$ cat src/rtl/instruction_sequencer.sv
// Four-step instruction sequencer (fetch, immediate, read, write) with memory wait-state stretching,
// halt/resume control and a sticky bus error. Optional retire counter: INSTRUCTION_SEQUENCER_RETIRE_COUNT_EN.
module instruction_sequencer #(
    parameter int WAIT_LIMIT = 15
) (
    input  logic        clock,
    input  logic        reset,
    input  logic        run,
    input  logic        resume,
    input  logic        mem_ready,
    input  logic        halt_request,
    input  logic        can_halt,
    input  logic        source_mem,
    input  logic        destination_mem,
    input  logic        write_enable,
    output logic [1:0]  step,
    output logic [1:0]  address_select,
    output logic        mem_read,
    output logic        mem_write,
    output logic        pc_advance,
    output logic        halted,
    output logic        bus_error
`ifdef INSTRUCTION_SEQUENCER_RETIRE_COUNT_EN
    ,
    output logic [15:0] retired
`endif
);

    typedef enum logic [2:0] {
        S_IDLE   = 3'd0,
        S_FETCH  = 3'd1,
        S_IMM    = 3'd2,
        S_READ   = 3'd3,
        S_WRITE  = 3'd4,
        S_HALTED = 3'd5,
        S_ERROR  = 3'd6
    } state_t;

    localparam logic [3:0] WAIT_LAST = 4'(WAIT_LIMIT - 1);

    state_t     r_state;
    logic [1:0] r_step;
    logic       r_halted;
    logic       r_bus_error;
    logic [3:0] r_wait;

    logic       w_mem_read;
    logic       w_mem_write;
    logic [1:0] w_addr_sel;
    logic       w_pc_advance;
    logic       w_halt;
    logic       w_strobe;
    logic       w_step_done;
    logic       w_wait_over;

    // Strobe, address-source and pc-advance decode from the current step and its inputs.
    always_comb begin
        w_mem_read   = 1'b0;
        w_mem_write  = 1'b0;
        w_addr_sel   = 2'd0;
        w_pc_advance = 1'b0;
        w_halt       = 1'b0;
        case (r_state)
            S_FETCH: begin
                w_mem_read = 1'b1;
                w_addr_sel = 2'd0;
            end
            S_IMM: begin
                w_mem_read = 1'b1;
                w_addr_sel = 2'd1;
            end
            S_READ: begin
                w_addr_sel = 2'd2;
                w_halt     = halt_request & can_halt;
                w_mem_read = source_mem & ~w_halt;
            end
            S_WRITE: begin
                w_addr_sel   = 2'd3;
                w_mem_write  = destination_mem & write_enable;
                w_pc_advance = ~w_mem_write | mem_ready;
            end
            default: begin
                w_addr_sel = 2'd0;
            end
        endcase
        // mem_ready only counts while a strobe is out; unstrobed steps finish in one cycle.
        w_strobe    = w_mem_read | w_mem_write;
        w_step_done = ~w_strobe | mem_ready;
        w_wait_over = w_strobe & ~mem_ready & (r_wait == WAIT_LAST);
    end

    // Sequencer state, registered step/halted/bus_error and per-step wait counter.
    always_ff @(posedge clock or posedge reset) begin
        if (reset) begin
            r_state     <= S_IDLE;
            r_step      <= 2'd0;
            r_halted    <= 1'b0;
            r_bus_error <= 1'b0;
            r_wait      <= 4'd0;
        end else if (w_wait_over) begin
            r_state     <= S_ERROR;
            r_step      <= 2'd0;
            r_bus_error <= 1'b1;
            r_wait      <= 4'd0;
        end else begin
            case (r_state)
                S_IDLE: begin
                    if (run) begin
                        r_state <= S_FETCH;
                        r_step  <= 2'd0;
                        r_wait  <= 4'd0;
                    end
                end
                S_FETCH: begin
                    if (w_step_done) begin
                        r_state <= S_IMM;
                        r_step  <= 2'd1;
                        r_wait  <= 4'd0;
                    end else begin
                        r_wait <= r_wait + 4'd1;
                    end
                end
                S_IMM: begin
                    if (w_step_done) begin
                        r_state <= S_READ;
                        r_step  <= 2'd2;
                        r_wait  <= 4'd0;
                    end else begin
                        r_wait <= r_wait + 4'd1;
                    end
                end
                S_READ: begin
                    if (w_halt) begin
                        r_state  <= S_HALTED;
                        r_step   <= 2'd0;
                        r_halted <= 1'b1;
                        r_wait   <= 4'd0;
                    end else if (w_step_done) begin
                        r_state <= S_WRITE;
                        r_step  <= 2'd3;
                        r_wait  <= 4'd0;
                    end else begin
                        r_wait <= r_wait + 4'd1;
                    end
                end
                S_WRITE: begin
                    if (w_step_done) begin
                        r_state <= run ? S_FETCH : S_IDLE;
                        r_step  <= 2'd0;
                        r_wait  <= 4'd0;
                    end else begin
                        r_wait <= r_wait + 4'd1;
                    end
                end
                S_HALTED: begin
                    if (resume) begin
                        r_state  <= S_IDLE;
                        r_halted <= 1'b0;
                    end
                end
                S_ERROR: begin
                    r_state <= S_ERROR;
                end
                default: begin
                    r_state  <= S_IDLE;
                    r_step   <= 2'd0;
                    r_halted <= 1'b0;
                    r_wait   <= 4'd0;
                end
            endcase
        end
    end

`ifdef INSTRUCTION_SEQUENCER_RETIRE_COUNT_EN
    logic [15:0] r_retired;

    // Retired-instruction count; halts never reach pc_advance so they are not counted.
    always_ff @(posedge clock or posedge reset) begin
        if (reset) begin
            r_retired <= 16'd0;
        end else if (w_pc_advance) begin
            r_retired <= r_retired + 16'd1;
        end else begin
            r_retired <= r_retired;
        end
    end

    assign retired = r_retired;
`endif

    assign step           = r_step;
    assign halted         = r_halted;
    assign bus_error      = r_bus_error;
    assign mem_read       = w_mem_read;
    assign mem_write      = w_mem_write;
    assign address_select = w_addr_sel;
    assign pc_advance     = w_pc_advance;

endmodule

$ cat config.mk
export PLATFORM = ihp-sg13g2
export DESIGN_NAME = instruction_sequencer
export DESIGN_NICKNAME = d
export VERILOG_FILES = /design/src/rtl/instruction_sequencer.sv
export SDC_FILE = /design/constraint.sdc
export NUM_CORES = 1
export LEC_CHECK = 0
export BUFFER_PORTS_ARGS = -buffer_cell sg13g2_buf_2
export CAP_MARGIN = 20
export CORE_AREA = 30 30 93 96
export CTS_BUF_LIST = sg13g2_buf_4 sg13g2_buf_8
export DETAILED_ROUTE_END_ITERATION = 8
export DIE_AREA = 0 0 123 126
export GPL_ROUTABILITY_DRIVEN = 0
export SYNTH_ARGS = -nofsm -noshare
export SYNTH_HDL_FRONTEND = slang
export SYNTH_SLANG_ARGS = --single-unit
$ cat constraint.sdc
create_clock -name clock -period 1.05 [get_ports clock]
set_input_delay 0.21 -clock clock [delete_from_list [all_inputs] [get_ports clock]]
set_output_delay 0.21 -clock clock [all_outputs]
set_load 0.03 [all_outputs]
# Word level (Yosys, flattened, before mapping)
# Cells that the tools add are included.
dict set report word_totals {
  reg_bits 11
  in_bits 10
  output_inout_bits 9
  wordCells 76
}
dict set report classes {
  addsub 1
  eq_ne 16
  mux 31
  bitwise 14
  reduce_logical 9
}
# operator count
set op_table {}
lappend op_table {{$mux W3} 8}
lappend op_table {{$pmux W3 S7} 1}
lappend op_table {{$mux W4} 4}
lappend op_table {{$pmux W4 S4} 1}
lappend op_table {{$ne A3 B3 Y1 const B} 5}
lappend op_table {{$mux W2} 7}
lappend op_table {{$pmux W2 S6} 1}
lappend op_table {{$reduce_and A6 Y1} 2}
lappend op_table {{$eq A3 B3 Y1 const B} 3}
lappend op_table {{$eq A3 B2 Y1 const B} 2}
lappend op_table {{$mux W1} 6}
lappend op_table {{$not A1 Y1} 6}
lappend op_table {{$pmux W2 S3} 1}
lappend op_table {{$and A1 B1 Y1} 5}
lappend op_table {{$reduce_or A5 Y1} 1}
lappend op_table {{$add A4 B1 Y4 const B} 1}
lappend op_table {{$eq A4 B4 Y1 const B} 1}
lappend op_table {{$ne A2 B2 Y1 const B} 2}
lappend op_table {{$ne A4 B4 Y1 const B} 1}
lappend op_table {{$reduce_and A4 Y1} 1}
lappend op_table {{$reduce_or A2 Y1} 2}
lappend op_table {{$eq A3 B1 Y1 const B} 1}
lappend op_table {{$logic_not A3 Y1} 1}
lappend op_table {{$or A1 B1 Y1} 3}
lappend op_table {{5 further kinds} 5}

# Depth between registers and ports, before layout
# Gate-level depths: netlist (run 1).
dict set report depth {
  word_depth 11
  ltp_mapped 7
  ltp_nobuf 5
}

# Least setup slack after synthesis (run 1)
# Ideal clock, no wire load.
dict set report synth_timing {
  path_kind {register -> register}
  start {register r_state[1]}
  end {register r_wait[2]}
  setup_ns 0.128
  arrival_time_ns 0.875
  t_required_ns 0.922
  setup_slack_ns 0.047
  stages_incl_launch_ff 8
  n_path_buf 2
  synth_period_minus_slack_ns 1.003
  path_cell_list {dfrbpq_1 > buf_8 > nand2b_2 > or4_1 > o21ai_1 > buf_8 > nand4_1 > o21ai_1}
}
dict set report synth_via {
  elab_chain_cells 10
  word_cells_on_any_way 25
  classes_between {eq/ne (8); mux (7); bitwise (5); reduce/logical (5)}
}
# element line_no
set synth_lines {}
lappend synth_lines {{start, declared} 41} ;# state_t r_state;
lappend synth_lines {{start signal, assigned} 148} ;# r_state <= run ? S_FETCH : S_IDLE;
lappend synth_lines {{$eq A3 B2 Y1 / $eq A3 B1 Y1 (equally long branches)} {63, 106}}
lappend synth_lines {{$reduce_or A2 Y1 (no line)} n/a}
lappend synth_lines {{$pmux W1 S2} 63} ;# case (r_state)
lappend synth_lines {{$or A1 B1 Y1} 87} ;# w_strobe = w_mem_read | w_mem_write;
lappend synth_lines {{$not A1 Y1} 88} ;# w_step_done = ~w_strobe | mem_ready;
lappend synth_lines {{$or A1 B1 Y1} 88}
lappend synth_lines {{$mux W4} n/a}
lappend synth_lines {{$mux W4} 133} ;# if (w_halt) begin
lappend synth_lines {{$pmux W4 S4} 106} ;# case (r_state)
lappend synth_lines {{$mux W4} 100} ;# end else if (w_wait_over) begin
lappend synth_lines {{end signal, assigned} 120} ;# r_wait <= r_wait + 4'd1;
lappend synth_lines {{end signal, assigned} 129} ;# r_wait <= r_wait + 4'd1;
lappend synth_lines {{end signal, assigned} 143} ;# r_wait <= r_wait + 4'd1;
lappend synth_lines {{end, declared} 45} ;# logic [3:0] r_wait;
# Several ways; a longest one is shown, not always the timed one.
# A chain may end at the register's enable or synchronous reset.

# Worst setup path after layout (run 1)
dict set report layout_timing {
  start {register r_state[1]}
  end {register r_wait[3]}
}
# The elaborated chain is that of the path after synthesis.

==> impl_metrics.yaml, run 1 <==
clock_network:
  path_clk_slew_ns: 0.04
  cts_hold_buf: 0
  htree_levels: 1
  clock_path_buffers: 2
  clkSinkCount: 11
  cts_tree: "built"
  numCtsBuffers: 3
  cts-root-buf: "buf_4"
  clock_latency_ns: 0.17
timing:
  tightest_slew_ns: 0.157
  hold_viol_final: 0
  clock_skew_ns: 0.00135
  max_freq_mhz: 940
  drv_fanout: 0
  timing.final.crit_period_ns: 1.06
  period_share_pct: 101
  slew_viol_final: 0
  slew_headroom_pct: 93.7
  setup_slack_ns: -0.0144
  setup_violations: 6
  rsz0062_at_grt: "yes"
  setup_tns_ns: -0.0351
pwr:
  p_int_mw: 1.53
  power_leakage_nw: 150
  p_sw_mw: 0.898
  peakVddDrop_v: 0.00834
  clock_power_share_pct: 8.3
  totalPowerFinal_mw: 2.43
  power_frac_comb_pct: 54.0
  p_seq_share_pct: 37.7
  swShare_pct: 37.0
  powerDensity_mw_per_mm2: 1320
route:
  wl_per_cell_um: 26.0
  vias: 833
  first_pass_iters: 4
  wirelength_um: 3540
  drtAntennaViolNets: 0
  drt_drc_violations_left: 0
  vias_per_cell: 6.13
  drtIter0Drc: 33
logic_synthesis:
  synth_area_sq_mm: 0.00130
  ys_ff_latch: 11
  syn-num-nets: 105
  synth_area_leader_cell: "dfrbpq_1"
  synth-seq-area-share_pct: 41.5
  syn-instance-count: 95
  yosys-top-cells-count: "14 x o21ai_1, 12 x a21oi_1, 11 x dfrbpq_1"
  synthFlopType: "dfrbpq_1"
  yosysMostFrequentCell: "o21ai_1"
  synth_cell_types: 20
  netlist.area_leader.share_pct: 41.5
  ys_top_cells_by_area: "dfrbpq_1 41%, o21ai_1 9.8%, a21oi_1 8.4%"
  yosysWarnings: 1
  syn_area_per_cell_sq_um: 13.7
critical_path:
  critPathArrivalTime_ns: 1.11
  crit_fanout: 6
  path_class: "flop to flop"
  cp-start-kind: "flop"
  crit_path_end_kind: "flop"
  worst-endpoint-required_ns: 1.09
grt:
  grt_use_metal4_pct: 0.209
  metal3_usage_pct: 3.83
  grt-busiest-layer: "Metal2"
  grtUsageTotal_pct: 2.93
  grt_pass1_vias: 816
  grt_pass1_wl_um: 5040
  grt_max_degree: 9
  antenna_found_initial: 0
  grt_overflow: 0
  metal2_usage_pct: 8.31
floorplan:
  coreArea_sq_mm: 0.00401
  die_area_sq_mm: 0.0155
  die_h_um: 126
  io_pins: 19
  taps: 0
  die_w_um: 123
  row_count: 17
  start_util_pct: 32.4
place:
  dp_cells: 125
  portBuffers: 18
  dp_hpwl_um: 2480
  place_ws_ns: -0.0194
  dpl_cell_area_sq_mm: 0.00154
layout:
  nFillCells: 241
  drive_gt1_share_pct: 39.7
  layout.cells.non_filler: 136
  multi_input_area_sq_um: 708
  area_delta_synth_final_pct: 41.3
  fin_nets: 147
  final_area_sq_mm: 0.00184
  n_antenna_cell: 0
  ff_latch_area_sq_um: 544
status:
  violations: "negative setup slack"
  status: "complete, but fails checks"
run:
  drv_cap: 0
worst_hold_path:
  hold_class: "flop to flop"
[worst paths after layout]
check | start | endpoint | slack (ns) | depth (start not counted)
max in group asynchronous | reset | r_state[2] | 0.53 | 3
max | r_state[1] | r_wait[3] | -0.01 | 6
max reg2reg | r_state[1] | r_wait[3] | -0.01 | 6
min reg2reg | bus_error | bus_error | 0.30 | 1
min in group asynchronous | reset | bus_error | 0.35 | 2
min | bus_error | bus_error | 0.30 | 1
[area by class of cell]
| type | count | area share (%) |
|---|---|---|
| sequential | 11 | 29.6 |
| clock buffer | 3 | 2.37 |
| multi-input combinational | 71 | 38.5 |
| clock inverter | 1 | 0.296 |
| timing repair buffer | 41 | 26.1 |
| inverter | 9 | 3.06 |
[state kept, by name, summed over array words and instances (netlist names)]
name and count:
halted 1, r_wait 4, bus_error 1, r_state 3
step 2
[metrics by stage]
step	hold WS [ns]	utilization, %
after floorplan	0.301	-
after global placement	0.276	38.5
after detailed placement	0.283	38.5
after CTS	0.296	42.3
after global routing	0.316	45.8
final	0.296	45.8
[layer usage]
layer   up-vias  wire, um
Metal1      418         -
Metal2      389      2110
Metal3       26      1260
Metal4        0       167
Metal5        -         0
[cells by family after synthesis]
family,count (synthesis),synth area share (%)
buf+inv,13,8.66
flops,11,41.5
compound gates,31,22.8
simple gates,40,27.1
[critical path, cell delays in order (launching register included)]
cell	delay (ns)
dfrbpq_2	0.24
nor2_2	0.07
or3_1	0.16
o21ai_1	0.15
buf_2	0.15
a21oi_1	0.07
o21ai_1	0.09
[power groups by stage]
stage / logic (mW) / clock network [mW] / registers, mW
CTS: 1.12 / 0.208 / 0.903
floorplan: 0.627 / 0 / 0.905
detailed placement: 0.958 / 0 / 0.891
finish: 1.31 / 0.201 / 0.916
global placement: 0.944 / 0 / 0.886
global route: 1.41 / 0.221 / 0.934
[cells in the final DEF, fill, tap and decap left out, drive strengths merged, types with 5 or more instances in the layout]
cell and count:
nand3 7, dfrbpq 11, nor2 9, nand2b 5, o21ai 14, a21oi 13
buf 44, inv 10, nand2 10
[timing repair]
| item | in CTS | in global routing |
|---|---|---|
| endpoints found under the setup margin | 7 | 14 |
| endpoints found under the hold margin | 0 | 0 |
| gates resized for setup | 18 | 21 |
| setup buffers | 3 | 4 |
| pin swaps | 1 | 6 |
No activity file was read; power rests on OpenSTA's default activity.
==> run 2: changes to the inputs <==
Settings changed: GPL_TIMING_DRIVEN set to 0, SETUP_SLACK_MARGIN set to 0.1.
==> run 2 against run 1 <==
- the run still ends with negative setup slack unresolved
- clock skew about the same
- via count up 9.0%
- clock power about the same
- wire length up 2.7%
- sequential cell count unchanged
- sequential power down 3.2%
- final cell count up 5.1%
==> impl_metrics.yaml, run 2 (same netlist as run 1, synthesis figures left out) <==
timing:
  tightest_slew_ns: 0.231
  max_freq_mhz: 824
  timing.final.crit_period_ns: 1.21
  drv_fanout: 0
  slew_headroom_pct: 90.8
  period_share_pct: 116
  slew_viol_final: 0
  hold_viol_final: 0
  setup_slack_ns: -0.164
  setup_violations: 15
  rsz0062_at_grt: "yes"
  clock_skew_ns: 0.00166
status:
  status: "complete, but fails checks"
  violations: "negative setup slack"
place:
  dp_hpwl_um: 2240
  dp_cells: 118
  portBuffers: 18
route:
  drtAntennaViolNets: 0
  wl_per_cell_um: 25.4
  first_pass_iters: 4
  drt_drc_violations_left: 0
  vias: 908
  wirelength_um: 3640
  metal3_length_um: 1390
  vias_per_cell: 6.35
  metal4WireLength_um: 183
  route.layer.metal2.wl_um: 2060
  drtIter0Drc: 86
critical_path:
  cp-start-kind: "flop"
  crit_path_end_kind: "flop"
  r2r_slack_ns: -0.16
  critPathArrivalTime_ns: 1.26
  crit_fanout: 8
  r2r-end: "r_state[1]"
  path_class: "flop to flop"
  r2r-start: "r_state[1]"
  endpoint: "r_state[1]"
  crit_path_start: "r_state[1]"
  reg2reg_depth: 9
  worst-endpoint-required_ns: 1.10
run:
  drv_cap: 0
floorplan:
  die_area_sq_mm: 0.0155
  row_count: 17
  taps: 0
  die_w_um: 123
  start_util_pct: 32.4
  coreArea_sq_mm: 0.00401
  die_h_um: 126
  io_pins: 19
pwr:
  totalPowerFinal_mw: 2.83
  peakVddDrop_v: 0.00652
  powerDensity_mw_per_mm2: 1390
  power_leakage_nw: 143
grt:
  grt_max_degree: 9
  grt_pass1_wl_um: 5500
  grt_overflow: 0
  grtUsageTotal_pct: 3.01
  grt_pass1_vias: 832
  antenna_found_initial: 0
layout:
  layout_commonest_cell: "buf_2"
  drive_gt1_share_pct: 39.9
  nFillCells: 226
  area_delta_synth_final_pct: 56.7
  n_antenna_cell: 0
  largest_register_ffs: 4
  layout_common_cells: "19 x buf_2, 15 x buf_1, 14 x o21ai_1, 11 x buf_8"
  postLayoutCoreUtil_pct: 50.8
  regMostFlops: "r_wait"
  fin_nets: 154
  layout.cells.non_filler: 143
clock_network:
  clkSinkCount: 11
  path_clk_slew_ns: 0.04
  clock_latency_ns: 0.17
  htree_levels: 1
  cts-root-buf: "buf_4"
  cts_hold_buf: 0
  cts_tree: "built"
  numCtsBuffers: 3
  clock_path_buffers: 2
worst_hold_path:
  holdCritStartpoint: "bus_error"
  hold_class: "flop to flop"
==> run 2: cell types whose count changed in the layout (fill, tap and decap cells not counted), sizes merged <==
| cell | change |
|---|---|
| buf | +7 |
==> run 2: metrics by stage <==
stage | hold WS [ns] | TNS (ns) | instance area, sq um | setup slack [ns]
after floorplan | 0.301 | 0 | 1300 | 0.0635
after global placement | 0.276 | -0.0796 | 1460 | -0.0178
after detailed placement | 0.277 | -3.12 | 1500 | -0.363
after CTS | 0.289 | -1.16 | 1980 | -0.123
after global routing | 0.300 | -2.30 | 2040 | -0.219
final | 0.283 | -1.48 | 2040 | -0.164
==> run 2: area by class of cell <==
type                       instances  area (sq um)  share of cell area (%)
buffer                             4          79.8                    3.92
clock buffer                       3          43.5                    2.14
clock inverter                     1          5.44                   0.267
inverter                           9          56.2                    2.76
multi-input combinational         71           709                    34.8
sequential                        11           544                    26.7
timing repair buffer              44           597                    29.3
==> run 2: worst min-delay path by stage <==
| stage | to | depth (start not counted) |
|---|---|---|
| after floorplan | r_wait[1] | 1 |
| after global placement | bus_error | 1 |
| after detailed placement | bus_error | 1 |
| after CTS | bus_error | 1 |
| after global routing | bus_error | 1 |
| final | bus_error | 1 |
==> run 2: critical path: stages (launching register included) <==
cell,delay [ns]
dfrbpq_2,0.20
buf_8,0.08
buf_16,0.06
nand2_1,0.09
a21oi_2,0.13
o21ai_1,0.14
buf_8,0.11
buf_16,0.08
nor3_1,0.12
o21ai_1,0.09
==> run 2: timing repair <==
item,4_1_cts,5_1_grt
resized for setup,44,5
pin swaps,9,5
setup buffers,20,1
setup endpoints to repair,15,15
==> run 2: layer usage <==
layer	part of all wire (%)	up-vias	global-route usage, %
Metal2	57	427	8.78
Metal5	0	-	0
Metal1	-	434	-
Metal3	38	47	3.89
Metal4	5.0	0	0
==> run 2: power breakdown <==
part           internal (mW)  total, mW  switching [mW]
Sequential             0.791      0.887          0.0958
Clock                  0.108      0.198          0.0900
Combinational          0.928       1.75           0.819
